`src/rtl/mips_alu_pkg.sv`:
```
// mips_alu_pkg: ALU control codes, MIPS-I opcode/funct constants and the ID/EX control bundle.
package mips_alu_pkg;
    localparam int DATA_W = 32;
    localparam int CTL_W  = 4;

    localparam logic [CTL_W-1:0] ALU_AND   = 4'b0000;
    localparam logic [CTL_W-1:0] ALU_OR    = 4'b0001;
    localparam logic [CTL_W-1:0] ALU_ADD   = 4'b0010;
    localparam logic [CTL_W-1:0] ALU_ADDU  = 4'b0011;
    localparam logic [CTL_W-1:0] ALU_SUB   = 4'b0110;
    localparam logic [CTL_W-1:0] ALU_SLT   = 4'b0111;
    localparam logic [CTL_W-1:0] ALU_LUI   = 4'b1000;
    localparam logic [CTL_W-1:0] ALU_SLL   = 4'b1001;
    localparam logic [CTL_W-1:0] ALU_SRL   = 4'b1010;
    localparam logic [CTL_W-1:0] ALU_XOR   = 4'b1011;
    localparam logic [CTL_W-1:0] ALU_PASSA = 4'b1110;

    localparam logic [5:0] OP_RTYPE = 6'b000000;
    localparam logic [5:0] OP_J     = 6'b000010;
    localparam logic [5:0] OP_JAL   = 6'b000011;
    localparam logic [5:0] OP_BEQ   = 6'b000100;
    localparam logic [5:0] OP_BNE   = 6'b000101;
    localparam logic [5:0] OP_ADDI  = 6'b001000;
    localparam logic [5:0] OP_ADDIU = 6'b001001;
    localparam logic [5:0] OP_SLTI  = 6'b001010;
    localparam logic [5:0] OP_ANDI  = 6'b001100;
    localparam logic [5:0] OP_ORI   = 6'b001101;
    localparam logic [5:0] OP_XORI  = 6'b001110;
    localparam logic [5:0] OP_LUI   = 6'b001111;
    localparam logic [5:0] OP_LW    = 6'b100011;
    localparam logic [5:0] OP_SW    = 6'b101011;

    localparam logic [5:0] FN_SLL  = 6'b000000;
    localparam logic [5:0] FN_SRL  = 6'b000010;
    localparam logic [5:0] FN_JR   = 6'b001000;
    localparam logic [5:0] FN_ADD  = 6'b100000;
    localparam logic [5:0] FN_ADDU = 6'b100001;
    localparam logic [5:0] FN_SUB  = 6'b100010;
    localparam logic [5:0] FN_SUBU = 6'b100011;
    localparam logic [5:0] FN_AND  = 6'b100100;
    localparam logic [5:0] FN_OR   = 6'b100101;
    localparam logic [5:0] FN_XOR  = 6'b100110;
    localparam logic [5:0] FN_SLT  = 6'b101010;

    typedef struct packed {
        logic [CTL_W-1:0]  alu_ctl;
        logic [4:0]        shamt;
        logic [DATA_W-1:0] imm;
        logic              use_imm;
        logic              illegal;
    } ctl_bundle_t;
endpackage

```
`src/rtl/alu_ctl_issue_if.sv`:
```
// alu_ctl_issue_if: instruction-in / ALU-control-bundle-out handshake bus with flush.
interface alu_ctl_issue_if;
    logic                              flush;
    logic                              in_valid;
    logic                              in_ready;
    logic [mips_alu_pkg::DATA_W-1:0]   in_instr;
    logic                              out_valid;
    logic                              out_ready;
    logic [mips_alu_pkg::CTL_W-1:0]    out_alu_ctl;
    logic [4:0]                        out_shamt;
    logic [mips_alu_pkg::DATA_W-1:0]   out_imm;
    logic                              out_use_imm;
    logic                              out_illegal;

    modport master (
        output flush, in_valid, in_instr, out_ready,
        input  in_ready, out_valid, out_alu_ctl, out_shamt, out_imm, out_use_imm, out_illegal
    );
    modport slave (
        input  flush, in_valid, in_instr, out_ready,
        output in_ready, out_valid, out_alu_ctl, out_shamt, out_imm, out_use_imm, out_illegal
    );
endinterface

```
`src/rtl/alu_ctl_lut.sv`:
```
// alu_ctl_lut: combinational MIPS-I opcode/funct decode into the ALU control bundle.
module alu_ctl_lut
    import mips_alu_pkg::*;
(
    input  logic [DATA_W-1:0] instr,
    output ctl_bundle_t       bundle
);
    logic [5:0] op;
    logic [5:0] fn;
    logic       zext;
    logic       unused_bits;

    assign op          = instr[31:26];
    assign fn          = instr[5:0];
    assign unused_bits = &{1'b0, instr[25:16]};

    always_comb begin
        bundle  = '0;
        zext    = 1'b0;
        if (op == OP_RTYPE) begin
            case (fn)
                FN_ADD, FN_JR:   bundle.alu_ctl = ALU_ADD;
                FN_ADDU:         bundle.alu_ctl = ALU_ADDU;
                FN_SUB, FN_SUBU: bundle.alu_ctl = ALU_SUB;
                FN_AND:          bundle.alu_ctl = ALU_AND;
                FN_OR:           bundle.alu_ctl = ALU_OR;
                FN_XOR:          bundle.alu_ctl = ALU_XOR;
                FN_SLT:          bundle.alu_ctl = ALU_SLT;
                FN_SLL:          bundle = '{alu_ctl: ALU_SLL, shamt: instr[10:6], default: '0};
                FN_SRL:          bundle = '{alu_ctl: ALU_SRL, shamt: instr[10:6], default: '0};
                default:         bundle.illegal = 1'b1;
            endcase
        end else begin
            bundle.use_imm = 1'b1;
            case (op)
                OP_ADDI, OP_LW, OP_SW: bundle.alu_ctl = ALU_ADD;
                OP_ADDIU:              bundle.alu_ctl = ALU_ADDU;
                OP_SLTI:               bundle.alu_ctl = ALU_SLT;
                OP_ANDI:               {bundle.alu_ctl, zext} = {ALU_AND, 1'b1};
                OP_ORI:                {bundle.alu_ctl, zext} = {ALU_OR, 1'b1};
                OP_XORI:               {bundle.alu_ctl, zext} = {ALU_XOR, 1'b1};
                OP_LUI:                {bundle.alu_ctl, zext} = {ALU_LUI, 1'b1};
                OP_BEQ, OP_BNE:        {bundle.alu_ctl, bundle.use_imm} = {ALU_SUB, 1'b0};
                OP_J:                  {bundle.alu_ctl, bundle.use_imm} = {ALU_ADD, 1'b0};
                OP_JAL:                {bundle.alu_ctl, bundle.use_imm} = {ALU_PASSA, 1'b0};
                default:               {bundle.illegal, bundle.use_imm} = 2'b10;
            endcase
            // Branches, jumps and illegal ops carry no immediate.
            bundle.imm = !bundle.use_imm ? '0 :
                         zext ? {16'b0, instr[15:0]} : {{16{instr[15]}}, instr[15:0]};
        end
    end
endmodule

```
`src/rtl/alu_ctl_issue.sv`:
```
// alu_ctl_issue: registered ID/EX ALU-control issue stage with a one-entry skid buffer.
module alu_ctl_issue
    import mips_alu_pkg::*;
(
    input logic            clk,
    input logic            rst_n,
    alu_ctl_issue_if.slave bus
);
    ctl_bundle_t dec;
    ctl_bundle_t out_q;
    ctl_bundle_t skid_q;
    logic        out_v;
    logic        skid_v;
    logic        accept;
    logic        out_free;

    alu_ctl_lut u_lut (.instr(bus.in_instr), .bundle(dec));

    // in_ready comes straight from the skid flop, so there is no comb in->out path.
    assign accept   = bus.in_valid & ~skid_v;
    assign out_free = ~out_v | bus.out_ready;

    always_ff @(posedge clk or negedge rst_n) begin
        if (!rst_n) begin
            out_v  <= 1'b0;
            skid_v <= 1'b0;
            out_q  <= '0;
            skid_q <= '0;
        end else if (bus.flush) begin
            out_v  <= 1'b0;
            skid_v <= 1'b0;
        end else if (out_free) begin
            out_v  <= skid_v | accept;
            out_q  <= skid_v ? skid_q : accept ? dec : out_q;
            skid_v <= 1'b0;
        end else if (accept) begin
            skid_q <= dec;
            skid_v <= 1'b1;
        end
    end

    assign bus.in_ready    = ~skid_v;
    assign bus.out_valid   = out_v;
    assign bus.out_alu_ctl = out_q.alu_ctl;
    assign bus.out_shamt   = out_q.shamt;
    assign bus.out_imm     = out_q.imm;
    assign bus.out_use_imm = out_q.use_imm;
    assign bus.out_illegal = out_q.illegal;
endmodule

```
`src/flat_wrapper.sv`:
```
// flat-port wrapper written by rule: the top's interface ports become plain ports
module alu_ctl_issue_flat import mips_alu_pkg::*;
  (clk, rst_n, bus_flush, bus_in_valid, bus_in_instr, bus_out_ready, bus_in_ready, bus_out_valid, bus_out_alu_ctl, bus_out_shamt, bus_out_imm, bus_out_use_imm, bus_out_illegal);
  alu_ctl_issue_if bus_i ();
  input logic clk;
  input logic rst_n;
  input wire logic [$bits(bus_i.flush)-1:0] bus_flush;
  input wire logic [$bits(bus_i.in_valid)-1:0] bus_in_valid;
  input wire logic [$bits(bus_i.in_instr)-1:0] bus_in_instr;
  input wire logic [$bits(bus_i.out_ready)-1:0] bus_out_ready;
  output wire logic [$bits(bus_i.in_ready)-1:0] bus_in_ready;
  output wire logic [$bits(bus_i.out_valid)-1:0] bus_out_valid;
  output wire logic [$bits(bus_i.out_alu_ctl)-1:0] bus_out_alu_ctl;
  output wire logic [$bits(bus_i.out_shamt)-1:0] bus_out_shamt;
  output wire logic [$bits(bus_i.out_imm)-1:0] bus_out_imm;
  output wire logic [$bits(bus_i.out_use_imm)-1:0] bus_out_use_imm;
  output wire logic [$bits(bus_i.out_illegal)-1:0] bus_out_illegal;
  assign bus_i.flush = bus_flush;
  assign bus_i.in_valid = bus_in_valid;
  assign bus_i.in_instr = bus_in_instr;
  assign bus_i.out_ready = bus_out_ready;
  assign bus_in_ready = bus_i.in_ready;
  assign bus_out_valid = bus_i.out_valid;
  assign bus_out_alu_ctl = bus_i.out_alu_ctl;
  assign bus_out_shamt = bus_i.out_shamt;
  assign bus_out_imm = bus_i.out_imm;
  assign bus_out_use_imm = bus_i.out_use_imm;
  assign bus_out_illegal = bus_i.out_illegal;
  alu_ctl_issue u_core (.clk(clk), .rst_n(rst_n), .bus(bus_i));
endmodule
```
`config.mk`:
```
export PLATFORM = ihp-sg13g2
export DESIGN_NAME = alu_ctl_issue_flat
export DESIGN_NICKNAME = d
export VERILOG_FILES = /design/src/rtl/mips_alu_pkg.sv /design/src/rtl/alu_ctl_issue_if.sv /design/src/rtl/alu_ctl_lut.sv /design/src/rtl/alu_ctl_issue.sv /design/src/flat_wrapper.sv
export SDC_FILE = /design/constraint.sdc
export NUM_CORES = 1
export LEC_CHECK = 0
export BUFFER_PORTS_ARGS = -buffer_cell sg13g2_buf_4
export CAP_MARGIN = 20
export CORE_MARGIN = 22
export CORE_UTILIZATION = 45
export DETAILED_ROUTE_END_ITERATION = 10
export PLACE_DENSITY = 0.73
export SLEW_MARGIN = 20
export SYNTH_ARGS = -nofsm -noshare
export SYNTH_HDL_FRONTEND = slang
export SYNTH_SLANG_ARGS = --single-unit
```
`constraint.sdc`:
```
create_clock -name clk -period 1.3 [get_ports clk]
set_clock_uncertainty 0.1 [all_clocks]
set_input_delay 0.195 -clock clk [delete_from_list [all_inputs] [get_ports clk]]
set_output_delay 0.195 -clock clk [all_outputs]
set_load 0.02 [all_outputs]
```
======== Word-level counts from Yosys, hierarchy flattened ========
Index checks and enable logic that the tools add are counted.
W data, S select, Z words.
storage, ports and cells
  bits in registers ....................... 88
  input port bits ......................... 37
  output and inout port bits .............. 45
  logic and storage cells ................. 79
operators by class
  eq/ne operators ......................... 23
  multiplexer cells ....................... 21
  bitwise logic cells ..................... 7
  reductions and logical operators ........ 16
operators by type and width
  operator              number
  $mux W43              2
  $mux W32              2
  $pmux W4 S8           2
  $eq A6 B6 Y1 const B  10
  $eq A6 B4 Y1 const B  8
  $mux W38              1
  $mux W34              1
  $eq A6 B2 Y1 const B  3
  $reduce_or A13 Y1     1
  $eq A6 B3 Y1 const B  2
  $logic_not A6 Y1      2
  $mux W1               11
  $reduce_or A11 Y1     1
  $reduce_or A9 Y1      1
  $reduce_or A2 Y1      4
  $reduce_or A4 Y1      2
  $reduce_and A3 Y1     2
  $mux W5               1
  $mux W4               1
  $not A1 Y1            4
  $reduce_bool A2 Y1    2
  $reduce_bool A3 Y1    1
  $or A1 B1 Y1          2
  $and A1 B1 Y1         1

======== Logic depth before layout (Yosys ltp) ========
Gate-level depths: netlist of run 1.
  depth after elaboration ................. 9
  depth in mapped cells ................... 8
  depth with buffers taken out ............ 5

======== Cells and area by module ========
A second synthesis of run 1 with hierarchy kept.
unflattened totals
  cell total of the unflattened synthesis .. 348
  area, all modules ....................... 8155.5 µm²
modules (own cells, without submodules)
  module         instances  cells each  area an instance (µm²)  sequential area each (µm²)
  alu_ctl_issue  1          241         7146.9                  4311.0
  alu_ctl_lut    1          107         1008.6                  0.0

======== Worst setup path before layout of run 1 ========
Ideal clock, no wire load.
  path kind ............................... reg2reg
  from .................................... reg u_core.out_v (netlist: u_core.bus.out_valid)
  to ...................................... reg u_core.skid_q[12] (netlist name)
  setup time .............................. 117 ps
  arrival time ............................ 939 ps
  data required time ...................... 1083 ps
  path slack .............................. 144 ps
  cell stages (with the launch flop) ...... 7
  clock period less this slack ............ 1156 ps
  path through ............................ dfrbpq_1 -> nor2b_2 -> nand4_1 -> buf_2 -> buf_2 -> nor4_1 -> a21o_1
between the ends
  longest elaborated chain between the ends .. 4
RTL lines
  element                             line                 source
  from (decl)                         alu_ctl_issue.sv:12  logic out_v;
  from (signal assigned)              alu_ctl_issue.sv:33  out_v <= skid_v | accept;
  $not A1 Y1                          alu_ctl_issue.sv:21  assign out_free = ~out_v | bus.out_ready;
  $or A1 B1 Y1                        alu_ctl_issue.sv:21
  $not A1 Y1 (no source line)         -
  $reduce_and A3 Y1 (no source line)  -
  to (signal assigned)                alu_ctl_issue.sv:28  skid_q <= '0;
  to (signal assigned)                alu_ctl_issue.sv:37  skid_q <= dec;
  to (decl)                           alu_ctl_issue.sv:11  ctl_bundle_t skid_q;
No other way between the ends.
A chain may end at the register's enable or synchronous reset.

======== Worst setup path in the final report of run 1 ========
  from .................................... in bus_in_instr[5]
  to ...................................... reg u_core.out_q, in the netlist u_core.bus.out_shamt[0]
between the ends
  longest elaborated chain between the ends .. 6
  elaborated cells on any way between the ends .. 7
  classes of those cells .................. 1 x eq/ne; 4 x mux; 2 x reduce/logical
RTL lines
  element                                           line                 source
  from (decl)                                       flat_wrapper.sv:9    input wire logic [$bits(bus_i.in_instr)-1:0] bus_in_instr;
  $eq A6 B2 Y1 or $logic_not A6 Y1 (tied branches)  alu_ctl_lut.sv:21    case (fn)
  $reduce_or A2 Y1 (no source line) (*)             -
  $mux W38 (*)                                      alu_ctl_lut.sv:21
  $mux W5 (*)                                       alu_ctl_lut.sv:20    if (op == OP_RTYPE) begin
  $mux W43 (*) (2 in a row)                         alu_ctl_issue.sv:34  out_q <= skid_v ? skid_q : accept ? dec : out_q;
  to (signal assigned)                              alu_ctl_issue.sv:34
  to (decl)                                         alu_ctl_issue.sv:10  ctl_bundle_t out_q;
Mark *: on every way between the ends. The rest lies on a longest branch, timed or not. The select of a mux whose other input is x is not followed.

==> out/results.ini, run 1 <==
[status]
outcome = finished with violations
failed_checks = max-fanout violations

[routing]
post-route-drc-count = 0
route.vias.total = 2906
route.detailed.wl_per_inst_um = 26.0
drt-metal2-wl_um = 6490
detailed_routing_iteration_count_for_the_pre_antenna_repair_pass = 4
vias_per_cell = 6.11
drt-total-wl_um = 12400
drt_iter0_markers = 147
route.metal3.wl_um = 5400
routed-wl-metal4_um = 509
post_route_ant_nets = 0

[pwr]
static-leakage-power_nw = 356
powerDensity_nw_per_um2 = 619
peakVddDrop_v = 0.0101

[floorplanning]
core_um2 = 12200
boundaryPins = 82
fp.dieArea_um2 = 24100
die_height_um = 155
floorplan.rows = 29
taps = 0
die_width_um = 155
effective_utilization_at_floorplan = 0.459

[critical_path]
worstSetupStartpointType = input pin
timing.critical_path.arrival_ps = 1350
crit_required_ps = 1390
worstSetupPathType = input pin to flop
cp-end-kind = flop
cp_max_fo = 8

[final_layout]
layout.filler_cells = 613
finish.utilization = 0.610
area_growth_syn_to_layout_pct = 32.9
antennaDiodeCount = 0
layoutNonFillerInstCount = 476
nNetsFinal = 509
proportion_of_layout_cells_with_a_drive_suffix_above_1 = 0.254
design_area_um2 = 7410

[logic_synthesis]
netlist_top_cells_area = sg13g2_dfrbpq_1 (51%), sg13g2_o21ai_1 (7.0%), sg13g2_nand2_1 (6.0%), sg13g2_a21oi_1 (4.2%), sg13g2_nand3_1 (4.1%)
ys_seq_area_frac = 0.509
yosysWarnings = 1
synth_cell_type_count = 33
synth_seq_cells = 58
number_of_cells_produced_by_synthesis = 346
yosys_most_used_dff = sg13g2_dfrbpq_1
synthesis.area_per_instance_um2 = 16.1
synth_area_leader_cell = sg13g2_dfrbpq_1
yosys.area.top_type_share = 0.509
synth.net_count = 383
synth.cell_area_um2 = 5580

[global_route]
grt_start_max_net_pins = 17
vias_in_the_first_global_route = 3068
global_route_wire_length_before_repair_um = 19900
initial_antenna_violation_count = 0
grt.overflow.total = 0
globalRouteTotalUtil = 0.0731

[sta]
max_clock_freq_ghz = 0.797
worst-slew-pin-transition_ps = 329
finalSetupViolations = 0
period_minus_slack_ps = 1250
timing.final.hold_violations = 0
finalMaxSlewViolations = 0
drv_fanout = 1
min_period_over_period = 0.965
grt_setup_unrepaired = yes
worst_slew_margin_rel = 0.869

[placed_design]
post-dp-hpwl_um = 9770
post_dp_cell_area_um2 = 6670
finalWeightedCongestion = 0.548
port-buffer-count = 71
cell_total_after_placement = 435

[clocking]
cts_inserted_buffers = 17
cts_htree_levels = 4
clockRootBuffer = sg13g2_buf_4
cts_tree = done
clock_insertion_delay_at_the_later_pin_of_the_skew_report_ps = 330
clk_transition_reported_paths_ps = 30
cts_max_path_buffers = 2
cts_num_sinks = 58

[min_path]
worstHoldPathType = input pin to flop

[flow_run]
max-cap-violations = 0

## area by class of cell
cell class	instances	area, µm²	share of cell area
multi-input combinational	235	2290	0.309
timing repair buffer	144	1770	0.239
inverter	16	87.1	0.0118
clock inverter	6	32.7	0.00441
sequential	58	2840	0.383
clock buffer	17	392	0.0529
## kinds of logic (layout without fill, tap and decap cells)
logic type,after synthesis,in the layout,synth area share
and+or+nand+nor,137,137,0.225
AOI/OAI and AO/OA,91,91,0.160
DFF,58,58,0.509
buffers and inverters,53,183,0.0846
xor gates and xnor gates,4,4,0.0104
muxes,3,3,0.0101
## repair_timing
item / 4_1_cts / 5_1_grt
setup buffers: 0 / 2
resized for setup: 0 / 8
hold endpoints to repair: 39 / 0
hold buffers: 16 / 0
setup endpoints to repair: 0 / 22
## layout by cell type (no fill, tap or decap)
master,synthesis,final
sg13g2_buf_4,2,76
sg13g2_dfrbpq_1,58,58
sg13g2_nand2_1,46,46
sg13g2_o21ai_1,43,43
sg13g2_buf_1,23,42
sg13g2_a21oi_1,26,26
sg13g2_nand3_1,25,25
sg13g2_inv_1,16,22
sg13g2_buf_8,3,17
sg13g2_dlygate4sd3_1,0,16
sg13g2_a22oi_1,11,11
sg13g2_and3_1,11,11
sg13g2_nor4_1,12,10
sg13g2_buf_2,8,10
sg13g2_nor2b_1,8,7
sg13g2_a21o_1,7,7
sg13g2_nor2_1,6,6
sg13g2_nor3_1,5,5
sg13g2_nor2_2,4,4
sg13g2_nor2b_2,3,4
sg13g2_nand2_2,4,4
sg13g2_and2_1,4,4
sg13g2_a221oi_1,4,4
sg13g2_nand2b_1,3,3
sg13g2_nor3_2,2,2
sg13g2_mux2_1,2,2
sg13g2_nor4_2,0,2
sg13g2_xnor2_1,2,2
sg13g2_xor2_1,2,2
sg13g2_and2_2,1,1
sg13g2_nand3b_1,1,1
sg13g2_or2_1,1,1
sg13g2_nand4_1,1,1
sg13g2_mux2_2,1,1
## path summary, 6_finish.rpt
check,start,end,slack [ps],cells after the start
setup / recovery,bus_in_instr[5],u_core.bus.out_shamt[0],50,6
hold / removal,bus_out_ready,u_core.skid_v,10,3
setup reg to reg,u_core.bus.out_valid,u_core.skid_q[4],110,6
hold reg to reg,u_core.skid_q[39],u_core.skid_q[39],180,2
max in group asynchronous,rst_n,u_core.bus.out_imm[9],750,3
min in group asynchronous,rst_n,u_core.skid_q[14],90,2
## registers in the layout, indices dropped and copies added, names as in the netlist
signal / cells
u_core.bus.out_valid: 1
u_core.bus.out_alu_ctl: 4
u_core.bus.out_use_imm: 1
u_core.bus.out_illegal: 1
u_core.skid_q: 28
u_core.bus.out_imm: 17
u_core.skid_v: 1
u_core.bus.out_shamt: 5
## worst max-delay path, stage by stage
cell	delay [ps]
sg13g2_dlygate4sd3_1	360
sg13g2_buf_4	100
sg13g2_nor4_1	180
sg13g2_nor2b_2	260
sg13g2_nand2_2	140
sg13g2_o21ai_1	110
## per-stage QoR
step           hold WS, ps  setup WS [ps]  power, mW  setup TNS (ps)
5_1_grt              0.871          -1.06       4.75           -1.06
3_5_place_dp           175          -36.2       3.14           -43.3
3_3_place_gp           170           11.5       3.12               0
6_report              10.2           45.5       4.59               0
2_1_floorplan          148            144       2.88               0
4_1_cts               2.49           40.1       4.61               0
## power by group
part           total [mW]  internal, mW  switching, mW
combinational       0.525         0.251          0.274
sequential           2.62          2.58         0.0465
clock                1.44         0.938          0.504
total                4.59          3.76          0.825
## Yosys cell counts, types with 5 or more instances
cell type	instances
sg13g2_dfrbpq_1	58
sg13g2_nor4_1	12
sg13g2_buf_1	23
sg13g2_nand2_1	46
sg13g2_and3_1	11
sg13g2_nor2_1	6
sg13g2_nand3_1	25
sg13g2_buf_2	8
sg13g2_a21o_1	7
sg13g2_a21oi_1	26
sg13g2_nor2b_1	8
sg13g2_a22oi_1	11
sg13g2_o21ai_1	43
sg13g2_nor3_1	5
sg13g2_inv_1	16
## routing by layer
metal,vias to the layer above,part of all wire,GRT usage
Metal5,-,0,0
Metal4,0,0.041,0.00250
Metal3,78,0.44,0.114
Metal2,1332,0.52,0.184
Metal1,1496,-,-
(Power assumes the default switching activity.)
==> run 2: changes to the inputs <==
--- a/config.mk
+++ b/config.mk
@@ -8,9 +8,9 @@
 export BUFFER_PORTS_ARGS = -buffer_cell sg13g2_buf_4
 export CAP_MARGIN = 20
 export CORE_MARGIN = 22
-export CORE_UTILIZATION = 45
+export CORE_UTILIZATION = 54
 export DETAILED_ROUTE_END_ITERATION = 10
-export PLACE_DENSITY = 0.73
+export PLACE_DENSITY = 0.85
 export SLEW_MARGIN = 20
 export SYNTH_ARGS = -nofsm -noshare
 export SYNTH_HDL_FRONTEND = slang
==> run 2 against run 1 <==
  * The run still ends with max-fanout violations unresolved
  * Core utilization grew 14 points
  * Critical path depth grew 1
  * Hold slack gained 57 ps
  * Cell count grew 1.7%
  * Power grew 0.52%
  * Count of clock-buffer cells in the layout is the same
  * Global-route usage grew 0.86 points
  * Sequential power is essentially flat
  * Sequential cell count is the same
  * Routed wire length grew 0.92%
  * Critical path type unchanged
  * Critical endpoint is now u_core.bus.out_illegal
  * Largest cell class unchanged
==> out/results.ini, run 2 (synthesis gave the netlist of run 1 again) <==
[floorplanning]
effective_utilization_at_floorplan = 0.560  ; +0.101
core_um2 = 9950  ; -18%
fp.dieArea_um2 = 21200  ; -12%
floorplan.rows = 26  ; -10%
taps = 0  ; unchanged
die_width_um = 146  ; -6.2%
boundaryPins = 82  ; unchanged
die_height_um = 146  ; -6.2%

[status]
outcome = finished with violations
failed_checks = max-fanout violations

[placed_design]
cell_total_after_placement = 438  ; +0.69%
finalWeightedCongestion = 0.566  ; +3.3%
port-buffer-count = 71  ; unchanged
post-dp-hpwl_um = 9480  ; -3.0%
placement.setup.worst_slack_ps = 12.8  ; +49.0 ps

[routing]
post-route-drc-count = 0  ; unchanged
post_route_ant_nets = 0  ; unchanged
drt_iter0_markers = 161  ; +9.5%
vias_per_cell = 6.19  ; +1.4%
detailed_routing_iteration_count_for_the_pre_antenna_repair_pass = 4  ; unchanged
drt-total-wl_um = 12500  ; +0.92%
route.vias.total = 2995  ; +3.1%
route.detailed.wl_per_inst_um = 25.8  ; -0.75%

[sta]
worst_slew_margin_rel = 0.902  ; +0.0331
worst-slew-pin-transition_ps = 245  ; -83.1 ps
finalMaxSlewViolations = 0  ; unchanged
final_critical_path_setup_slack_ps = 38.2  ; -7.30 ps
timing.final.hold_violations = 0  ; unchanged
period_minus_slack_ps = 1260  ; +7.30 ps
max_clock_freq_ghz = 0.793  ; -0.58%
drv_fanout = 1  ; unchanged
finalSetupViolations = 0  ; unchanged
min_period_over_period = 0.971  ; +0.00561

[min_path]
holdCritStartpoint = bus_in_instr[1]
hold_path_end = u_core.bus.out_imm[1]
worstHoldPathType = input pin to flop
whs_path_depth = 4  ; +1

[clocking]
clock_insertion_delay_at_the_later_pin_of_the_skew_report_ps = 330  ; about the same
cts_tree = done
cts_inserted_buffers = 17  ; unchanged
clk_transition_reported_paths_ps = 30  ; about the same
cts_max_path_buffers = 2  ; unchanged
cts_htree_levels = 4  ; unchanged
cts_num_sinks = 58  ; unchanged
clockRootBuffer = sg13g2_buf_4

[global_route]
grt.overflow.total = 0  ; unchanged
vias_in_the_first_global_route = 2969  ; -3.2%
grt_start_max_net_pins = 17  ; unchanged
globalRouteTotalUtil = 0.0818  ; +0.00863
global_route_wire_length_before_repair_um = 19700  ; -1.2%
initial_antenna_violation_count = 0  ; unchanged

[final_layout]
layout.filler_cells = 409  ; -33%
total_area_of_sequential_cells_um2 = 2840  ; about the same
layout_common_cells = sg13g2_buf_4 (74), sg13g2_dfrbpq_1 (57), sg13g2_buf_1 (47), sg13g2_nand2_1 (46), sg13g2_o21ai_1 (43)
multi_input_comb_area_um2 = 2280  ; -0.48%
nNetsFinal = 517  ; +1.6%
largest_register_ffs = 28  ; unchanged
mostFrequentLayoutCell = sg13g2_buf_4
proportion_of_layout_cells_with_a_drive_suffix_above_1 = 0.252  ; -0.00214
layoutNonFillerInstCount = 484  ; +1.7%
area_growth_syn_to_layout_pct = 34.2
regMostFlops = u_core.skid_q
antennaDiodeCount = 0  ; unchanged

[critical_path]
critical_path.reg2reg.startpoint = u_core.bus.out_valid
worstSetupStartpointType = input pin
cp_max_fo = 4  ; -4
timing.critical_path.arrival_ps = 1360  ; about the same
reg2reg_depth = 6  ; unchanged
worst_r2r_endpoint = u_core.skid_q[14]
timing.critical_path.buf_inv = 2  ; unchanged
worstSetupPathType = input pin to flop
critical-path-top-delay-family = simple AND/OR/NAND/NOR gates
crit_path_top_delay_cell = sg13g2_dlygate4sd3_1
crit_required_ps = 1400  ; about the same
cp-end-kind = flop
reg2reg_slack_ps = 80  ; -30 ps
timing.critical_path.cells = dlygate4sd3_1 > buf_4 > nor3_2 > nand3_1 > nor4_1 > a21o_1 > a221oi_1
slowest_delay_ps = 360  ; about the same

[pwr]
static-leakage-power_nw = 224  ; -37%
peakVddDrop_v = 0.0161  ; +59%
powerDensity_nw_per_um2 = 616  ; -0.45%

[flow_run]
max-cap-violations = 0  ; unchanged

==> run 2: per-stage QoR <==
| step | area [µm²] | util | hold WS, ps | total power [mW] | setup TNS, ps |
|---|---|---|---|---|---|
| 3_5_place_dp | 6700 | 0.673 | 176 | 3.14 | 0 |
| 6_report | 7480 | 0.752 | 67.7 | 4.61 | 0 |
| 5_1_grt | 7480 | 0.752 | 60.0 | 4.76 | -121 |
| 4_1_cts | 7420 | 0.746 | 54.9 | 4.63 | 0 |
| 2_1_floorplan | 5580 | - | 148 | 2.88 | 0 |
| 3_3_place_gp | 6700 | 0.673 | 171 | 3.12 | 0 |
==> run 2: worst register-to-register path: stages, from the launching register on <==
cell,delay [ps]
sg13g2_dfrbpq_2,200
sg13g2_nor2b_2,160
sg13g2_nand4_1,180
sg13g2_buf_2,130
sg13g2_buf_4,100
sg13g2_buf_2,110
sg13g2_o21ai_1,110
==> run 2: cell type report <==
cell class	count	share of cell area
Sequential cell	58	0.380
Timing Repair Buffer	152	0.247
Clock buffer	17	0.0524
Multi-Input combinational cell	235	0.304
Clock inverter	6	0.00436
Inverter	16	0.0116
==> run 2: report_power, final <==
| part | switching [mW] | internal [mW] |
|---|---|---|
| clock network | 0.516 | 0.938 |
| logic | 0.280 | 0.257 |
| registers | 0.0456 | 2.58 |
==> run 2: worst max path at each step <==
stage                         start                        end  slack (ps)  cells past startpoint
3_5_place_dp       bus_in_instr[26]          u_core.skid_q[14]          10                      7
6_report            bus_in_instr[4]     u_core.bus.out_illegal          40                      7
3_3_place_gp       bus_in_instr[26]          u_core.skid_q[34]          40                      7
4_1_cts             bus_in_instr[3]  u_core.bus.out_alu_ctl[1]          20                      7
2_1_floorplan  u_core.bus.out_valid          u_core.skid_q[12]         140                      6
5_1_grt             bus_in_instr[4]    u_core.bus.out_shamt[1]         -30                      8
==> run 2: per-layer routing <==
layer / share of wire / track usage / vias up / wire, µm
Metal3: 0.41 / 0.119 / 99 / 5090
Metal1: - / - / 1511 / -
Metal5: 0 / 0 / - / 0
Metal4: 0.050 / 0.00174 / 0 / 629
Metal2: 0.54 / 0.219 / 1385 / 6790
==> run 2: timing repair <==
| item | 4_1_cts | 5_1_grt |
|---|---|---|
| setup endpoints to repair | 0 | 37 |
| hold buffers | 18 | 0 |
| gates resized for setup | 0 | 7 |
| hold endpoints to repair | 40 | 0 |
| setup buffers | 0 | 5 |
==> run 3: changes to the inputs <==
--- a/config.mk
+++ b/config.mk
@@ -8,9 +8,9 @@
 export BUFFER_PORTS_ARGS = -buffer_cell sg13g2_buf_4
 export CAP_MARGIN = 20
 export CORE_MARGIN = 22
-export CORE_UTILIZATION = 54
+export CORE_UTILIZATION = 49
 export DETAILED_ROUTE_END_ITERATION = 10
-export PLACE_DENSITY = 0.85
+export PLACE_DENSITY = 0.81
 export SLEW_MARGIN = 20
 export SYNTH_ARGS = -nofsm -noshare
 export SYNTH_HDL_FRONTEND = slang
==> constraint.sdc (replaced) <==
create_clock -name clk -period 1.09 [get_ports clk]
set_clock_uncertainty 0.1 [all_clocks]
set_input_delay 0.1635 -clock clk [delete_from_list [all_inputs] [get_ports clk]]
set_output_delay 0.1635 -clock clk [all_outputs]
set_load 0.02 [all_outputs]
==> run 3 against run 2 <==
  * The flow finishes with violations (max-fanout violations, negative setup slack)
  * Via count is 6.2% higher
  * Sequential share of layout area decreased by 3.6 points
  * Power up 25%
  * Combinational power up 38%
  * Count of clock-buffer cells in the layout is 9 higher
  * First-iteration DRC count is 44% higher
  * Cell area up 10%
  * Cell count up 8.1%
  * Critical path depth down 1
  * Hold slack got worse by 34 ps
  * Critical endpoint is now u_core.skid_q[11]
==> out/results.ini, run 3 (synthesis gave the netlist of run 1 again) <==
[status]
outcome = finished with violations
failed_checks = max-fanout violations, negative setup slack

[sta]
finalSetupViolations = 13  ; +13
worst_slew_margin_rel = 0.899  ; -0.00291
timing.final.hold_violations = 0  ; unchanged
finalMaxSlewViolations = 0  ; unchanged
max_clock_freq_ghz = 0.889
final_critical_path_setup_slack_ps = -34.7  ; -72.9 ps
grt_setup_unrepaired = yes
min_period_over_period = 1.03
worst-slew-pin-transition_ps = 253  ; +7.29 ps
period_minus_slack_ps = 1120
drv_fanout = 1  ; unchanged

[floorplanning]
fp.dieArea_um2 = 22700  ; +7.1%
die_width_um = 151  ; +3.5%
taps = 0  ; unchanged
core_um2 = 11300  ; +13%
floorplan.rows = 28  ; +7.7%
effective_utilization_at_floorplan = 0.495  ; -0.0658
boundaryPins = 82  ; unchanged
die_height_um = 151  ; +3.5%

[pwr]
peakVddDrop_v = 0.00950  ; -41%
static-leakage-power_nw = 272  ; +21%
powerDensity_nw_per_um2 = 696  ; +13%

[critical_path]
timing.critical_path.cells = nor2b_2 > nand4_1 > buf_4 > buf_8 > nor4_2 > a21o_1
worstSetupStartpointType = flop
critical_path.reg2reg.startpoint = u_core.bus.out_valid
worstSetupPathType = flop to flop
slowest_delay_ps = 190  ; -170 ps
crit_path_start = u_core.bus.out_valid
crit_path_top_delay_cell = sg13g2_dfrbpq_2
crit_required_ps = 1200  ; -200 ps
cp-end-kind = flop
timing.critical_path.arrival_ps = 1240  ; -120 ps
cp_max_fo = 5  ; +1
timing.critical_path.buf_inv = 2  ; unchanged
critical-path-top-delay-family = simple AND/OR/NAND/NOR gates

[final_layout]
proportion_of_layout_cells_with_a_drive_suffix_above_1 = 0.315  ; +0.0634
regMostFlops = u_core.skid_q
area_growth_syn_to_layout_pct = 48.2
mostFrequentLayoutCell = sg13g2_buf_4
antennaDiodeCount = 0  ; unchanged
nNetsFinal = 547  ; +5.8%
layout_common_cells = sg13g2_buf_4 (79), sg13g2_buf_1 (60), sg13g2_dfrbpq_1 (56), sg13g2_nand2_1 (45), sg13g2_o21ai_1 (43)
finish.utilization = 0.733  ; -0.0190
design_area_um2 = 8270  ; +10%
largest_register_ffs = 28  ; unchanged

[global_route]
grt_start_max_net_pins = 17  ; unchanged
vias_in_the_first_global_route = 3091  ; +4.1%
globalRouteTotalUtil = 0.0818  ; about the same
grt.overflow.total = 0  ; unchanged
global_route_wire_length_before_repair_um = 20400  ; +3.5%
initial_antenna_violation_count = 0  ; unchanged

[placed_design]
port-buffer-count = 71  ; unchanged
post_dp_cell_area_um2 = 7110  ; +6.0%
finalWeightedCongestion = 0.511  ; -9.7%
post-dp-hpwl_um = 9870  ; +4.1%

[clocking]
cts_htree_levels = 4  ; unchanged
clockRootBuffer = sg13g2_buf_4
clock_insertion_delay_at_the_later_pin_of_the_skew_report_ps = 330  ; about the same
cts_inserted_buffers = 17  ; unchanged
cts_num_sinks = 58  ; unchanged
clk_transition_reported_paths_ps = 30  ; about the same
cts_tree = done
cts_max_path_buffers = 2  ; unchanged

[routing]
drt-total-wl_um = 13900  ; +11%
route.detailed.wl_per_inst_um = 26.5  ; +2.5%
vias_per_cell = 6.08  ; -1.7%
post_route_ant_nets = 0  ; unchanged
route.vias.total = 3182  ; +6.2%
drt_iter0_markers = 232  ; +44%
detailed_routing_iteration_count_for_the_pre_antenna_repair_pass = 5  ; +1
post-route-drc-count = 0  ; unchanged

[min_path]
holdCritStartpoint = bus_in_instr[1]
worstHoldPathType = input pin to flop

[flow_run]
max-cap-violations = 0  ; unchanged

## run 3: changes by cell type in the layout (fill, tap and decap cells not counted), sizes merged
cell and change:
buf +43, dlygate4sd3 -4
## run 3: final timing paths
kind,to,slack (ps),depth (start not counted)
max in group asynchronous,u_core.skid_q[11],260,4
min reg2reg,u_core.skid_q[2],190,2
max,u_core.skid_q[11],-30,6
max reg2reg,u_core.skid_q[11],-30,6
min in group asynchronous,u_core.skid_q[37],330,2
min,u_core.skid_q[3],30,4
## run 3: final cells by class
class | count | area, µm²
Sequential cell | 58 | 2840
Timing Repair Buffer | 182 | 2470
Inverter | 16 | 99.8
Multi-Input combinational cell | 235 | 2360
Fill cell | 467 | 3010
Clock buffer | 26 | 457
Clock inverter | 6 | 32.7
## run 3: what timing repair did
action,in CTS,in global routing
pin swaps,3,18
setup buffers,4,5
hold buffers,14,0
setup endpoints to repair,51,64
gates resized for setup,24,30
endpoints found under the hold margin,38,0
## run 3: per-stage QoR
step	std cells	TNS (ps)	power (mW)	setup slack [ps]	hold WS (ps)
3_5_place_dp	468	-3470	3.80	-125	175
4_1_cts	518	-37.5	5.71	-13.9	16.1
2_1_floorplan	346	-10.9	3.44	-5.86	116
6_report	523	-226	5.75	-34.7	33.6
3_3_place_gp	468	-2040	3.78	-76.8	170
5_1_grt	523	-1620	5.93	-112	24.3
## run 3: report_power, final
part           switching, mW  total, mW  internal, mW
Clock                  0.668       1.88          1.21
Combinational          0.363      0.740         0.377
Sequential            0.0574       3.13          3.07
Total                   1.09       5.75          4.66
## run 3: worst min-delay path: cells and delay by family
| family | cells | cell delay, ps |
|---|---|---|
| buf+inv | 2 | 160 |
| simple gates | 1 | 60 |
| compound gates | 1 | 60 |
## run 3: routing by layer
metal / global-route usage / wire [µm]
Metal2: 0.226 / 7550
Metal3: 0.115 / 5620
Metal4: 0.000419 / 692
Metal5: 0 / 0
